`config.mk`:
```
export PLATFORM = ihp-sg13g2
export DESIGN_NAME = mc_control_flat
export DESIGN_NICKNAME = d
export VERILOG_FILES = /design/src/rtl/mc_pkg.sv /design/src/rtl/mc_if.sv /design/src/rtl/alu_dec.sv /design/src/rtl/mc_control.sv /design/src/flat_wrapper.sv
export SDC_FILE = /design/constraint.sdc
export NUM_CORES = 1
export LEC_CHECK = 0
export BUFFER_PORTS_ARGS = -buffer_cell sg13g2_buf_4
export CAP_MARGIN = 30
export CORE_AREA = 20 20 83 86
export CTS_CLUSTER_SIZE = 8
export DETAILED_ROUTE_END_ITERATION = 8
export DIE_AREA = 0 0 103 106
export SYNTH_ARGS = -nofsm -noshare
export SYNTH_HDL_FRONTEND = slang
export SYNTH_SLANG_ARGS = --single-unit
```
`constraint.sdc`:
```
create_clock -name clk -period 1.1 [get_ports clk]
set_input_delay 0.055 -clock clk [delete_from_list [all_inputs] [get_ports clk]]
set_output_delay 0.055 -clock clk [all_outputs]
set_load 0.005 [all_outputs]
```
`src/rtl/mc_pkg.sv`:
```
`default_nettype none
// +----------------------------------------------------------------------------+
// | Module   : mc_pkg                                                          |
// | Purpose  : Shared definitions for the multicycle controller: 4-bit state   |
// |            encoding, ALU decode classes, opcode/funct constants, ALU and   |
// |            datapath mux select codes, and the DECODE dispatch function.    |
// | Ports    : none (package)                                                  |
// | Revision : 1.0 - initial release                                           |
// +----------------------------------------------------------------------------+
package mc_pkg;

  localparam int unsigned c_op_w  = 6;
  localparam int unsigned c_alu_w = 3;

  typedef enum logic [3:0] {
    S_FETCH   = 4'd0,
    S_DECODE  = 4'd1,
    S_MEMADR  = 4'd2,
    S_MEMRD   = 4'd3,
    S_MEMWB   = 4'd4,
    S_MEMWR   = 4'd5,
    S_RTYPEEX = 4'd6,
    S_ALUWB   = 4'd7,
    S_BRANCH  = 4'd8,
    S_IMMEX   = 4'd9,
    S_IMMWB   = 4'd10,
    S_JUMP    = 4'd11
  } state_t;

  // What the ALU is being asked to do in the current state.
  typedef enum logic [1:0] {
    CLS_ADD   = 2'd0,
    CLS_SUB   = 2'd1,
    CLS_RTYPE = 2'd2,
    CLS_IMM   = 2'd3
  } alu_cls_t;

  // Opcodes
  localparam logic [c_op_w-1:0] c_op_rtype = 6'b000000;
  localparam logic [c_op_w-1:0] c_op_lw    = 6'b100011;
  localparam logic [c_op_w-1:0] c_op_sw    = 6'b101011;
  localparam logic [c_op_w-1:0] c_op_beq   = 6'b000100;
  localparam logic [c_op_w-1:0] c_op_j     = 6'b000010;
  localparam logic [c_op_w-1:0] c_op_addi  = 6'b001000;
  localparam logic [c_op_w-1:0] c_op_andi  = 6'b001100;
  localparam logic [c_op_w-1:0] c_op_ori   = 6'b001101;
  localparam logic [c_op_w-1:0] c_op_slti  = 6'b001010;

  // R-type funct codes
  localparam logic [c_op_w-1:0] c_fn_sll = 6'b000000;
  localparam logic [c_op_w-1:0] c_fn_add = 6'b100000;
  localparam logic [c_op_w-1:0] c_fn_sub = 6'b100010;
  localparam logic [c_op_w-1:0] c_fn_and = 6'b100100;
  localparam logic [c_op_w-1:0] c_fn_or  = 6'b100101;
  localparam logic [c_op_w-1:0] c_fn_slt = 6'b101010;

  // ALUControl codes
  localparam logic [c_alu_w-1:0] c_alu_add = 3'b000;
  localparam logic [c_alu_w-1:0] c_alu_sub = 3'b001;
  localparam logic [c_alu_w-1:0] c_alu_and = 3'b010;
  localparam logic [c_alu_w-1:0] c_alu_or  = 3'b011;
  localparam logic [c_alu_w-1:0] c_alu_slt = 3'b101;
  localparam logic [c_alu_w-1:0] c_alu_sll = 3'b110;

  // Datapath mux selects
  localparam logic [1:0] c_srca_pc      = 2'b00;
  localparam logic [1:0] c_srca_a       = 2'b01;
  localparam logic [1:0] c_srca_b       = 2'b10;
  localparam logic [2:0] c_srcb_b       = 3'b000;
  localparam logic [2:0] c_srcb_four    = 3'b001;
  localparam logic [2:0] c_srcb_imm     = 3'b010;
  localparam logic [2:0] c_srcb_imm_sl2 = 3'b011;
  localparam logic [2:0] c_srcb_zimm    = 3'b100;
  localparam logic [2:0] c_srcb_shamt   = 3'b101;
  localparam logic [1:0] c_pcsrc_alu    = 2'b00;
  localparam logic [1:0] c_pcsrc_aluout = 2'b01;
  localparam logic [1:0] c_pcsrc_jump   = 2'b10;

  // State that follows DECODE; S_FETCH doubles as "opcode not decodable".
  function automatic state_t decode_next(input logic [c_op_w-1:0] op);
    state_t nxt;
    case (op)
      c_op_lw, c_op_sw:                        nxt = S_MEMADR;
      c_op_rtype:                              nxt = S_RTYPEEX;
      c_op_beq:                                nxt = S_BRANCH;
      c_op_addi, c_op_andi, c_op_ori, c_op_slti: nxt = S_IMMEX;
      c_op_j:                                  nxt = S_JUMP;
      default:                                 nxt = S_FETCH;
    endcase
    return nxt;
  endfunction

endpackage
`default_nettype wire

```
`src/rtl/mc_if.sv`:
```
`default_nettype none
// +----------------------------------------------------------------------------+
// | Module   : mc_if                                                           |
// | Purpose  : Controller <-> datapath bundle.                                 |
// | Ports    : master - controller: reads Opcode/Funct/Zero, drives controls   |
// |            slave  - datapath : drives Opcode/Funct/Zero, reads controls    |
// | Revision : 1.0 - initial release                                           |
// +----------------------------------------------------------------------------+
interface mc_if;
  import mc_pkg::*;

  logic [c_op_w-1:0]  Opcode;
  logic [c_op_w-1:0]  Funct;
  logic               Zero;
  logic [c_alu_w-1:0] ALUControl;
  logic [1:0]         ALUSrcA;
  logic [2:0]         ALUSrcB;
  logic [1:0]         PCSrc;
  logic               PCEn;
  logic               IorD;
  logic               MemWrite;
  logic               IRWrite;
  logic               RegDst;
  logic               MemtoReg;
  logic               RegWrite;
  logic               Illegal;
  logic [3:0]         StateDbg;

  modport master (
    input  Opcode, Funct, Zero,
    output ALUControl, ALUSrcA, ALUSrcB, PCSrc, PCEn, IorD, MemWrite,
           IRWrite, RegDst, MemtoReg, RegWrite, Illegal, StateDbg
  );

  modport slave (
    output Opcode, Funct, Zero,
    input  ALUControl, ALUSrcA, ALUSrcB, PCSrc, PCEn, IorD, MemWrite,
           IRWrite, RegDst, MemtoReg, RegWrite, Illegal, StateDbg
  );
endinterface
`default_nettype wire

```
`src/rtl/alu_dec.sv`:
```
`default_nettype none
// +----------------------------------------------------------------------------+
// | Module   : alu_dec                                                         |
// | Purpose  : Combinational ALU operation decoder.                            |
// | Ports    : i_cls         - ALU class of the current state                  |
// |            i_opcode      - instruction opcode (immediate ops)              |
// |            i_funct       - instruction funct (R-type ops)                  |
// |            o_alu_control - ALUControl code                                 |
// |            o_illegal     - class/opcode/funct combination not decodable    |
// | Revision : 1.0 - initial release                                           |
// +----------------------------------------------------------------------------+
module alu_dec
  import mc_pkg::*;
(
  input  alu_cls_t           i_cls,
  input  logic [c_op_w-1:0]  i_opcode,
  input  logic [c_op_w-1:0]  i_funct,
  output logic [c_alu_w-1:0] o_alu_control,
  output logic               o_illegal
);

  always_comb begin
    o_alu_control = c_alu_add;
    o_illegal     = 1'b0;
    case (i_cls)
      CLS_SUB: o_alu_control = c_alu_sub;
      CLS_RTYPE: begin
        case (i_funct)
          c_fn_add: o_alu_control = c_alu_add;
          c_fn_sub: o_alu_control = c_alu_sub;
          c_fn_and: o_alu_control = c_alu_and;
          c_fn_or:  o_alu_control = c_alu_or;
          c_fn_slt: o_alu_control = c_alu_slt;
          c_fn_sll: o_alu_control = c_alu_sll;
          default:  o_illegal     = 1'b1;
        endcase
      end
      CLS_IMM: begin
        case (i_opcode)
          c_op_addi: o_alu_control = c_alu_add;
          c_op_slti: o_alu_control = c_alu_slt;
          c_op_andi: o_alu_control = c_alu_and;
          c_op_ori:  o_alu_control = c_alu_or;
          default:   o_illegal     = 1'b1;
        endcase
      end
      default: ;
    endcase
  end

endmodule
`default_nettype wire

```
`src/rtl/mc_control.sv`:
```
`default_nettype none
// +----------------------------------------------------------------------------+
// | Module   : mc_control                                                      |
// | Purpose  : Moore-style multicycle MIPS controller (lw/sw/R-type/beq/j/imm). |
// | Ports    : clk   - clock, state changes on rising edge                     |
// |            rst_n - synchronous active-low reset                            |
// |            ctl   - mc_if.master: Opcode/Funct/Zero in, datapath controls,  |
// |                    PCEn, Illegal and StateDbg out                          |
// | Revision : 1.0 - initial release                                           |
// +----------------------------------------------------------------------------+
module mc_control
  import mc_pkg::*;
(
  input  logic  clk,
  input  logic  rst_n,
  mc_if.master  ctl
);

  state_t             r_state;
  state_t             w_state;
  alu_cls_t           w_cls;
  logic [c_alu_w-1:0] w_alu_ctl;
  logic               w_alu_illegal;
  logic [1:0]         w_srca;
  logic [2:0]         w_srcb;
  logic [1:0]         w_pcsrc;
  logic               w_iord, w_regdst, w_memtoreg;
  logic               w_pc_write, w_branch, w_irwrite, w_memwrite, w_regwrite, w_illegal;

  always_ff @(posedge clk) begin
    if (!rst_n) begin
      r_state <= S_FETCH;
    end else begin
      case (r_state)
        S_FETCH:   r_state <= S_DECODE;
        S_DECODE:  r_state <= decode_next(ctl.Opcode);
        S_MEMADR:  r_state <= (ctl.Opcode == c_op_sw) ? S_MEMWR : S_MEMRD;
        S_MEMRD:   r_state <= S_MEMWB;
        S_RTYPEEX: r_state <= w_alu_illegal ? S_FETCH : S_ALUWB;
        S_IMMEX:   r_state <= S_IMMWB;
        default:   r_state <= S_FETCH;
      endcase
    end
  end

  // Outputs are decoded from this view of the state: while reset is held,
  // the controller looks like FETCH regardless of the register's content.
  assign w_state = rst_n ? r_state : S_FETCH;

  always_comb begin
    w_cls = CLS_ADD;
    case (w_state)
      S_BRANCH:  w_cls = CLS_SUB;
      S_RTYPEEX: w_cls = CLS_RTYPE;
      S_IMMEX:   w_cls = CLS_IMM;
      default: ;
    endcase
  end

  alu_dec u_alu_dec (
    .i_cls         (w_cls),
    .i_opcode      (ctl.Opcode),
    .i_funct       (ctl.Funct),
    .o_alu_control (w_alu_ctl),
    .o_illegal     (w_alu_illegal)
  );

  always_comb begin
    w_srca     = c_srca_pc;
    w_srcb     = c_srcb_b;
    w_pcsrc    = c_pcsrc_alu;
    w_iord     = 1'b0;
    w_regdst   = 1'b0;
    w_memtoreg = 1'b0;
    w_pc_write = 1'b0;
    w_branch   = 1'b0;
    w_irwrite  = 1'b0;
    w_memwrite = 1'b0;
    w_regwrite = 1'b0;
    w_illegal  = 1'b0;
    case (w_state)
      S_FETCH: begin
        w_srcb     = c_srcb_four;
        w_irwrite  = 1'b1;
        w_pc_write = 1'b1;
      end
      S_DECODE: begin
        w_srcb    = c_srcb_imm_sl2;
        w_illegal = (decode_next(ctl.Opcode) == S_FETCH);
      end
      S_MEMADR: begin
        w_srca = c_srca_a;
        w_srcb = c_srcb_imm;
      end
      S_MEMRD: w_iord = 1'b1;
      S_MEMWB: begin
        w_memtoreg = 1'b1;
        w_regwrite = 1'b1;
      end
      S_MEMWR: begin
        w_iord     = 1'b1;
        w_memwrite = 1'b1;
      end
      S_RTYPEEX: begin
        // sll shifts the B register by shamt rather than combining A and B.
        if (ctl.Funct == c_fn_sll) begin
          w_srca = c_srca_b;
          w_srcb = c_srcb_shamt;
        end else begin
          w_srca = c_srca_a;
        end
        w_illegal = w_alu_illegal;
      end
      S_ALUWB: begin
        w_regdst   = 1'b1;
        w_regwrite = 1'b1;
      end
      S_BRANCH: begin
        w_srca   = c_srca_a;
        w_pcsrc  = c_pcsrc_aluout;
        w_branch = 1'b1;
      end
      S_IMMEX: begin
        w_srca = c_srca_a;
        w_srcb = (ctl.Opcode == c_op_andi || ctl.Opcode == c_op_ori) ? c_srcb_zimm : c_srcb_imm;
      end
      S_IMMWB: w_regwrite = 1'b1;
      S_JUMP: begin
        w_pcsrc    = c_pcsrc_jump;
        w_pc_write = 1'b1;
      end
      default: ;
    endcase
  end

  assign ctl.ALUControl = w_alu_ctl;
  assign ctl.ALUSrcA    = w_srca;
  assign ctl.ALUSrcB    = w_srcb;
  assign ctl.PCSrc      = w_pcsrc;
  assign ctl.IorD       = w_iord;
  assign ctl.RegDst     = w_regdst;
  assign ctl.MemtoReg   = w_memtoreg;
  assign ctl.StateDbg   = w_state;
  // Enables are additionally qualified by rst_n so that a reset arriving
  // mid-cycle kills the write of an in-flight instruction immediately.
  assign ctl.PCEn       = rst_n & (w_pc_write | (w_branch & ctl.Zero));
  assign ctl.IRWrite    = rst_n & w_irwrite;
  assign ctl.MemWrite   = rst_n & w_memwrite;
  assign ctl.RegWrite   = rst_n & w_regwrite;
  assign ctl.Illegal    = rst_n & w_illegal;

endmodule
`default_nettype wire
```
`src/flat_wrapper.sv`:
```
// flat-port wrapper written by rule: the top's interface ports become plain ports
module mc_control_flat import mc_pkg::*;
  (clk, rst_n, ctl_Opcode, ctl_Funct, ctl_Zero, ctl_ALUControl, ctl_ALUSrcA, ctl_ALUSrcB, ctl_PCSrc, ctl_PCEn, ctl_IorD, ctl_MemWrite, ctl_IRWrite, ctl_RegDst, ctl_MemtoReg, ctl_RegWrite, ctl_Illegal, ctl_StateDbg);
  mc_if ctl_i ();
  input  logic clk;
  input  logic rst_n;
  input wire logic [$bits(ctl_i.Opcode)-1:0] ctl_Opcode;
  input wire logic [$bits(ctl_i.Funct)-1:0] ctl_Funct;
  input wire logic [$bits(ctl_i.Zero)-1:0] ctl_Zero;
  output wire logic [$bits(ctl_i.ALUControl)-1:0] ctl_ALUControl;
  output wire logic [$bits(ctl_i.ALUSrcA)-1:0] ctl_ALUSrcA;
  output wire logic [$bits(ctl_i.ALUSrcB)-1:0] ctl_ALUSrcB;
  output wire logic [$bits(ctl_i.PCSrc)-1:0] ctl_PCSrc;
  output wire logic [$bits(ctl_i.PCEn)-1:0] ctl_PCEn;
  output wire logic [$bits(ctl_i.IorD)-1:0] ctl_IorD;
  output wire logic [$bits(ctl_i.MemWrite)-1:0] ctl_MemWrite;
  output wire logic [$bits(ctl_i.IRWrite)-1:0] ctl_IRWrite;
  output wire logic [$bits(ctl_i.RegDst)-1:0] ctl_RegDst;
  output wire logic [$bits(ctl_i.MemtoReg)-1:0] ctl_MemtoReg;
  output wire logic [$bits(ctl_i.RegWrite)-1:0] ctl_RegWrite;
  output wire logic [$bits(ctl_i.Illegal)-1:0] ctl_Illegal;
  output wire logic [$bits(ctl_i.StateDbg)-1:0] ctl_StateDbg;
  assign ctl_i.Opcode = ctl_Opcode;
  assign ctl_i.Funct = ctl_Funct;
  assign ctl_i.Zero = ctl_Zero;
  assign ctl_ALUControl = ctl_i.ALUControl;
  assign ctl_ALUSrcA = ctl_i.ALUSrcA;
  assign ctl_ALUSrcB = ctl_i.ALUSrcB;
  assign ctl_PCSrc = ctl_i.PCSrc;
  assign ctl_PCEn = ctl_i.PCEn;
  assign ctl_IorD = ctl_i.IorD;
  assign ctl_MemWrite = ctl_i.MemWrite;
  assign ctl_IRWrite = ctl_i.IRWrite;
  assign ctl_RegDst = ctl_i.RegDst;
  assign ctl_MemtoReg = ctl_i.MemtoReg;
  assign ctl_RegWrite = ctl_i.RegWrite;
  assign ctl_Illegal = ctl_i.Illegal;
  assign ctl_StateDbg = ctl_i.StateDbg;
  mc_control u_core (.clk(clk), .rst_n(rst_n), .ctl(ctl_i));
endmodule
```
==> metrics.txt, run 1 <==
Metal2 wire length=just over 2000 um; portion of total power attributed to sequential cells=0.465; buffer type at the clock tree root=buf_2; number of buffers on the longest clock path=2; Top Family by Delay on Critical Path=simple AND/OR/NAND/NOR gates; commonest non-fill, non-tap cell in the layout=buf_4; cell chain of the critical path=nand2b_1, or3_2, nand2b_2, o21ai_1, nand2b_1, buf_4; net switching power=~0.00012 W; half-perimeter wire length after placement=3350 um; outcome=finished, final reports clean; routed wirelength normalized by instance count=22.2 um; routed length on Metal3=1860 um; max-capacitance violation count=0; kind of launch point of the worst setup path=flip-flop; final critical delay including setup and external delays=1.07 ns; Post-Synthesis Cells=125; summed area of non-filler cells in the final layout=0.00196 mm2; Critical Path Sink Type=output pin; clock tree from TritonCTS=built; share of the clock period used by the worst path=0.977; arrival time reported for the critical path endpoint=1.02 ns; core occupancy in the finished layout=0.520; number of buffers inserted during clock tree synthesis=3; highest metal layer with signal wires=Metal4; worst hold slack after final layout=0.144 ns; latest clock arrival within the worst-skew pair=0.13 ns; required time at the endpoint of the critical path=1.04 ns; tapcells inserted=0; placeable core region=about 0.0038 mm2; global route overflow=0; Max-Slew Margin vs Limit=0.915; clock slew at reported path FFs=0.03 ns; Critical Path Fanout Max=6; overall die area=0.0109 mm2; Least-Margin Pin Slew=0.214 ns; Peak Freq=931 MHz; flip-flop count of the largest register, all copies and words added=4; Routed Metal4 length=108 um; Net Sw Frac=0.257; antenna violations before repair=0; number of buffer and inverter instances along the worst setup path=1; Slowest cell on crit path=or3_2; maximum vdd ir drop=~2000 uV; Final Max Slew Viols=0; initial cell density of the core=0.339; part of the total power dissipated in the clock network=0.193; stage delay of the slowest cell on the critical path=0.21 ns; final hold violation count=0; drt pass-1 iters=4; number of clock sinks=4; combinational fraction of design power=0.342; most frequent cell on the critical path=nand2b_1; Horiz. Die Dim=103 um; Yosys Warn Count=1; distinct cell type count of the synthesized netlist=26; antenna viol nets, final=0; RSZ-0062 raised after global routing=true; total routed wirelength=3990 um; DR vias=1043; count of final setup violators=0; most frequent cells in the layout=buf_4 (36), nor2_1 (17), buf_1 (17); gp weighted congestion=0.567; total number of placement rows=16; worst slack at placement=0.0586 ns; sequential-to-total area share from yosys stat=0.153; deepest level of the CTS H-tree=1; Die Height=roughly 110 um; count of hold buffers inserted by post-cts repair=0; largest net degree at the start of global routing=8; Most flops, register=u_core.r_state; Layout Nets=197; Ports=37; total standard cell area after synthesis=around 0.0013 mm2; final antenna diode count=0; area growth from synthesis to layout=53.3%; worst setup path class=reg -> out; number of violations reported at the end of detailed-routing iteration 0=75; final worst clock skew=~0.0008 ns; register bit total from synthesis=4; PD cells=229 mW/mm2; Placed Instance Area=roughly 0.0018 mm2; biggest registers after layout=u_core.r_state (4); vias in the first global route=around 1000; count of buffers from port buffering=36; leakage power=122 nW; Setup Total Neg Slack=0 ns; max-fanout violation count=0; Int Power=0.000334 W; global-route wire length before repair=between 6000 and 7000 um; Global Route Usage Sum=0.0498; remaining design rule violation count=0; least setup slack across all paths after layout=0.0258 ns; via/cell ratio=5.79; Post-Syn Area per Cell=slightly above 10 um2; classification of the worst-slack hold path=in -> reg; fraction of final layout cells with drive strength greater than 1=0.300
==> stage by stage <==
step	power (W)	instances
after CTS	0.000446	173
after floorplan	0.000280	128
after global placement	0.000350	169
final	0.000449	180
after detailed placement	0.000353	169
after global routing	0.000474	180
==> path summary, 6_finish.rpt <==
kind | start | to | slack (ns) | cells after the start
worst min register to register | u_core.r_state[2] | u_core.r_state[0] | 0.43 | 3
worst min-delay path | rst_n | u_core.r_state[1] | 0.14 | 3
worst max register to register | u_core.r_state[0] | u_core.r_state[1] | 0.11 | 6
worst max-delay path | u_core.r_state[3] | ctl_ALUControl[1] | 0.03 | 6
==> layout make-up <==
type	count	area, um2
inverters	8	45.4
repair buffers	54	655
flip-flops and latches	4	203
clock buffers	3	27.2
fillers	251	1810
tie cells	4	29.0
multi-input cells	107	1000
==> routing by layer <==
metal	track usage	vias to the layer above
Metal5	0	-
Metal2	0.131	483
Metal1	-	540
Metal4	0	0
Metal3	0.0760	20
==> synthesized netlist by cell type (all sizes together) <==
| cell type | number | share of area |
|---|---|---|
| a21o | 2 | 0.020 |
| a22oi | 6 | 0.051 |
| dfrbpq | 4 | 0.15 |
| nor3 | 4 | 0.028 |
| and3 | 1 | 0.0099 |
| a21oi | 8 | 0.057 |
| and4 | 1 | 0.011 |
| o21ai | 11 | 0.078 |
| tiehi | 1 | 0.0057 |
| and2 | 4 | 0.028 |
| or3 | 2 | 0.021 |
| buf | 5 | 0.043 |
| nand2b | 10 | 0.079 |
| or2 | 1 | 0.0071 |
| nor2b | 4 | 0.028 |
| nand2 | 12 | 0.068 |
| nand4 | 2 | 0.017 |
| nor4 | 6 | 0.051 |
| inv | 8 | 0.034 |
| nor2 | 21 | 0.12 |
| nand3 | 11 | 0.078 |
| xnor2 | 1 | 0.011 |
==> what timing repair did <==
item	in CTS	in global routing
resized for setup	5	7
setup buffers	1	7
endpoints found under the setup margin	4	8
pin swaps	0	3
==> power by group through the flow <==
| stage | clock, W | combinational, W | sequential [W] |
|---|---|---|---|
| 2_1_floorplan | 0 | 0.0000739 | 0.000206 |
| 3_3_place_gp | 0 | 0.000143 | 0.000208 |
| 3_5_place_dp | 0 | 0.000145 | 0.000208 |
| 4_1_cts | 0.0000904 | 0.000148 | 0.000208 |
| 5_1_grt | 0.0000968 | 0.000168 | 0.000209 |
| 6_report | 0.0000869 | 0.000154 | 0.000209 |
==> kinds of logic after synthesis <==
group | synth area share
buf+inv | 0.0766
flops | 0.153
other cells | 0.00567
compound gates | 0.206
xor+xnor | 0.0113
simple gates | 0.548
==> worst min-delay path: cells and delay by family <==
kind	cells	cell delay [ns]
compound gates	1	0.04
simple gates	1	0.07
buf+inv	1	0.08
Power figures use the tool's default switching activity.
==> inputs of run 2 (changes only) <==
Settings changed: BUFFER_PORTS_ARGS -buffer_cell sg13g2_buf_4 to -buffer_cell sg13g2_buf_2, SETUP_SLACK_MARGIN set to 0.1.
==> run 2 against run 1 <==
Net effect:
- clock power rose by 1%
- setup slack improved by 0.033 ns
- highest routed layer unchanged
- cell count grew 5.0%
- largest power group unchanged
- sequential power about the same
- sequential cell count stayed put
==> metrics.txt, run 2 (synthesis gave the netlist of run 1 again) <==
Critical Path Sink Type=output pin; worst slack at placement=~0.087 ns; kind of launch point of the worst setup path=flip-flop; number of buffers inserted during clock tree synthesis=3; final worst clock skew=roughly 0.00011 ns; Least-Margin Pin Slew=0.225 ns; total number of placement rows=16; buffer type at the clock tree root=buf_2; global route overflow=0; Most flops, register=u_core.r_state; sequential cell area=203 um2; gp weighted congestion=0.544; antenna violations before repair=0; required time at the endpoint of the critical path=roughly 1.0 ns; placeable core region=0.00377 mm2; fraction of final layout cells with drive strength greater than 1=0.365; final antenna diode count=0; RSZ-0062 raised after global routing=true; number of buffers on the longest clock path=2; least setup slack across all paths after layout=a little under 0.06 ns; PD cells=236 mW/mm2; final hold violation count=0; most frequent cells in the layout=buf_2 (43), buf_1 (21), nor2_1 (15); DR vias=between 1000 and 1500; initial cell density of the core=0.339; Setup Total Neg Slack=0 ns; antenna viol nets, final=0; deepest level of the CTS H-tree=1; Die Height=106 um; number of violations reported at the end of detailed-routing iteration 0=106; arrival time reported for the critical path endpoint=0.99 ns; leakage power=122 nW; Peak Freq=961 MHz; tapcells inserted=0; classification of the worst-slack hold path=in -> reg; Ports=37; final-layout fill cell count=approximately 250; share of the clock period used by the worst path=0.946; Final Max Slew Viols=0; global-route wire length before repair=6360 um; number of cells in the finished layout apart from fillers=~190; max-capacitance violation count=0; total routed wirelength=approximately 4200 um; routed wirelength normalized by instance count=22.2 um; drt pass-1 iters=4; half-perimeter wire length after placement=3250 um; Critical Path Fanout Max=3; count of buffers from port buffering=36; commonest non-fill, non-tap cell in the layout=buf_2; clock slew at reported path FFs=0.03 ns; max-fanout violation count=0; Layout Nets=between 200 and 250; dpl cells=168; via/cell ratio=approximately 5.7; largest net degree at the start of global routing=8; count of hold buffers inserted by post-cts repair=0; Horiz. Die Dim=103 um; Max-Slew Margin vs Limit=0.910; maximum vdd ir drop=a little over 2000 uV; total power after layout=0.000452 W; number of clock sinks=4; flip-flop count of the largest register, all copies and words added=4; remaining design rule violation count=0; outcome=finished, final reports clean; clock tree from TritonCTS=built; final critical delay including setup and external delays=1.04 ns; area growth from synthesis to layout=49.8%; worst setup path class=reg -> out; count of final setup violators=0; Global Route Usage Sum=0.0518; biggest registers after layout=u_core.r_state (4); overall die area=~0.011 mm2; latest clock arrival within the worst-skew pair=0.13 ns; footprint of the multi-input gates=0.00104 mm2; vias in the first global route=approximately 1100
## run 2: changes by cell type in the layout (fill, tap and decap cells not counted), sizes merged
cell | before | now
buf | 57 | 66
## run 2: per-stage QoR
stage | hold slack [ns] | utilization | area (um2)
6_report | 0.180 | 0.508 | 1920
4_1_cts | 0.182 | 0.468 | 1770
5_1_grt | 0.201 | 0.508 | 1920
2_1_floorplan | 0.141 | - | 1300
3_3_place_gp | 0.301 | 0.434 | 1640
3_5_place_dp | 0.323 | 0.434 | 1640
## run 2: area by class of cell
| type | instances | share of cell area |
|---|---|---|
| multi-input combinational | 107 | 0.545 |
| timing repair buffer | 63 | 0.294 |
| sequential | 4 | 0.106 |
| inverter | 8 | 0.0265 |
| tie | 4 | 0.0152 |
| clock buffer | 3 | 0.0142 |
## run 2: power breakdown
group,internal (W),switching (W)
Clock,0.0000531,0.0000350
Combinational,0.0000722,0.0000837
Sequential,0.000205,0.00000329
Total,0.000330,0.000122
## run 2: timing repair
item                       in CTS  in global routing
resized for setup               9                 21
pin swaps                       4                  4
setup buffers                  11                  7
setup endpoints to repair      11                 14
## run 2: path summary, 6_finish.rpt
check	to	startpoint	cells after the start	slack, ns
worst max-delay path	ctl_ALUControl[0]	u_core.r_state[3]	6	0.06
worst min-delay path	u_core.r_state[1]	rst_n	3	0.18
worst max register to register	u_core.r_state[3]	u_core.r_state[0]	8	0.07
worst min register to register	u_core.r_state[1]	u_core.r_state[2]	3	0.49
## run 2: metal layers
metal	global-route usage	routed length, um	vias to the layer above
Metal1	-	-	560
Metal2	0.142	2290	494
Metal3	0.0754	1830	24
Metal4	0	74	0
Metal5	0	0	-
## run 2: worst max-delay path, stage by stage (launching register included)
cell and delay, ns:
dfrbpq_2 0.19, nand2b_1 0.10, or3_2 0.20, nor2_2 0.10, nand2_2 0.05, o21ai_1 0.10
buf_2 0.10
==> inputs of run 3 (changes only) <==
Settings changed: BUFFER_PORTS_ARGS -buffer_cell sg13g2_buf_2 to not set, DONT_BUFFER_PORTS set to 1.
==> run 3 against run 2 <==
Net effect:
- setup slack better by 0.034 ns
- clock power up 0.6%
- fmax up 3.4%
- sequential cell count unchanged
- clock-buffer cell count unchanged
- cell count down 23%
- critical path depth unchanged
- hold slack worse by 0.14 ns
- sequential share of layout area up 3.1 points
- critical path type unchanged
==> metrics.txt, run 3 (synthesis gave the netlist of run 1 again) <==
outcome=finished, final reports clean; leakage power=147 nW; routed wirelength normalized by instance count=25.8 um; tapcells inserted=0; count of final setup violators=0; Slowest cell on crit path=dfrbpq_2; number of violations reported at the end of detailed-routing iteration 0=71; maximum vdd ir drop=between 2000 and 2500 uV; number of clock sinks=4; Layout Nets=162; half-perimeter wire length after placement=slightly below 3000 um; Least-Margin Pin Slew=approximately 0.24 ns; number of buffers inserted during clock tree synthesis=3; PD cells=263 mW/mm2; largest net degree at the start of global routing=11; deepest level of the CTS H-tree=1; count of buffers from port buffering=0; Die Height=106 um; worst setup path class=reg -> out; final hold violation count=0; overall die area=0.0109 mm2; Ports=37; DR vias=slightly above 900; max-fanout violation count=0; Peak Freq=roughly 1000 MHz; kind of launch point of the worst setup path=flip-flop; antenna viol nets, final=0; antenna violations before repair=0; least setup slack across all paths after layout=roughly 0.093 ns; Horiz. Die Dim=slightly above 100 um; global route overflow=0; via/cell ratio=6.44; number of buffer and inverter instances along the worst setup path=3; gp weighted congestion=0.557; Most flops, register=u_core.r_state; number of buffers on the longest clock path=2; latest clock arrival within the worst-skew pair=~0.13 ns; Final Max Slew Viols=0; Routed Metal4 length=88 um; Critical Path Sink Type=output pin; RSZ-0062 raised after global routing=true; Max-Slew Margin vs Limit=0.903; clock tree from TritonCTS=built; total routed wirelength=3740 um; Critical Path Fanout Max=5; final worst clock skew=just over 0.0009 ns; total number of placement rows=16; cell chain of the critical path=buf_1, buf_1, inv_1, nor2_1, a22oi_1, nor2_1; area growth from synthesis to layout=16.2%; arrival time reported for the critical path endpoint=0.95 ns; total power after layout=0.000391 W; routed length on Metal3=1760 um; clock slew at reported path FFs=around 0.030 ns; initial cell density of the core=0.339; final antenna diode count=0; flip-flop count of the largest register, all copies and words added=4; most frequent cells in the layout=nor2_1 (16), buf_1 (16), nand2_1 (11), nand3_1 (11), o21ai_1 (11); required time at the endpoint of the critical path=1.04 ns; worst hold slack after final layout=0.0409 ns; footprint of the multi-input gates=around 0.0010 mm2; fraction of final layout cells with drive strength greater than 1=0.159; Top Family by Delay on Critical Path=simple AND/OR/NAND/NOR gates; Metal2 wire length=~1900 um; worst slack at placement=0.163 ns; share of the clock period used by the worst path=0.915; placeable core region=0.00377 mm2; drt pass-1 iters=4; final critical delay including setup and external delays=about 1.0 ns; Setup Total Neg Slack=0 ns; sequential cell area=between 200 and 250 um2; stage delay of the slowest cell on the critical path=0.20 ns; remaining design rule violation count=0; count of hold buffers inserted by post-cts repair=0; Global Route Usage Sum=0.0450; vias in the first global route=912; max-capacitance violation count=0; biggest registers after layout=u_core.r_state (4); buffer type at the clock tree root=buf_2; global-route wire length before repair=between 5000 and 6000 um; final-layout fill cell count=~260; classification of the worst-slack hold path=in -> reg
-- run 3: metal layers --
metal	vias to the layer above	share of wire	global-route usage
Metal1	473	-	-
Metal2	436	0.51	0.112
Metal3	25	0.47	0.0737
Metal4	0	0.024	0
Metal5	-	0	0
-- run 3: cell type report --
type	count	share of cell area
multi-input cells	107	0.684
flip-flops and latches	4	0.137
repair buffers	19	0.110
inverters	8	0.0317
tie cells	4	0.0195
clock buffers	3	0.0183
-- run 3: path summary, 6_finish.rpt --
kind | slack (ns) | to | startpoint | cells after the start
worst max-delay path | 0.09 | ctl_ALUSrcA[0] | u_core.r_state[3] | 6
worst min-delay path | 0.04 | u_core.r_state[1] | rst_n | 2
worst max register to register | 0.18 | u_core.r_state[1] | u_core.r_state[0] | 6
worst min register to register | 0.43 | u_core.r_state[2] | u_core.r_state[2] | 3
-- run 3: timing repair --
item	CTS	global route
endpoints found under the hold margin	0	0
pin swaps	1	8
setup buffers	3	9
endpoints found under the setup margin	5	10
gates resized for setup	5	13
-- run 3: through the flow --
stage	instances	area [um2]	utilization
final	145	1490	0.394
after global routing	145	1490	0.394
after CTS	136	1360	0.360
after detailed placement	130	1300	0.344
after global placement	130	1300	0.344
after floorplan	128	1300	-
-- run 3: where the power goes --
group | total, W | switching, W | internal [W]
Clock | 0.0000887 | 0.0000355 | 0.0000531
Combinational | 0.0000936 | 0.0000551 | 0.0000385
Sequential | 0.000209 | 0.00000435 | 0.000205
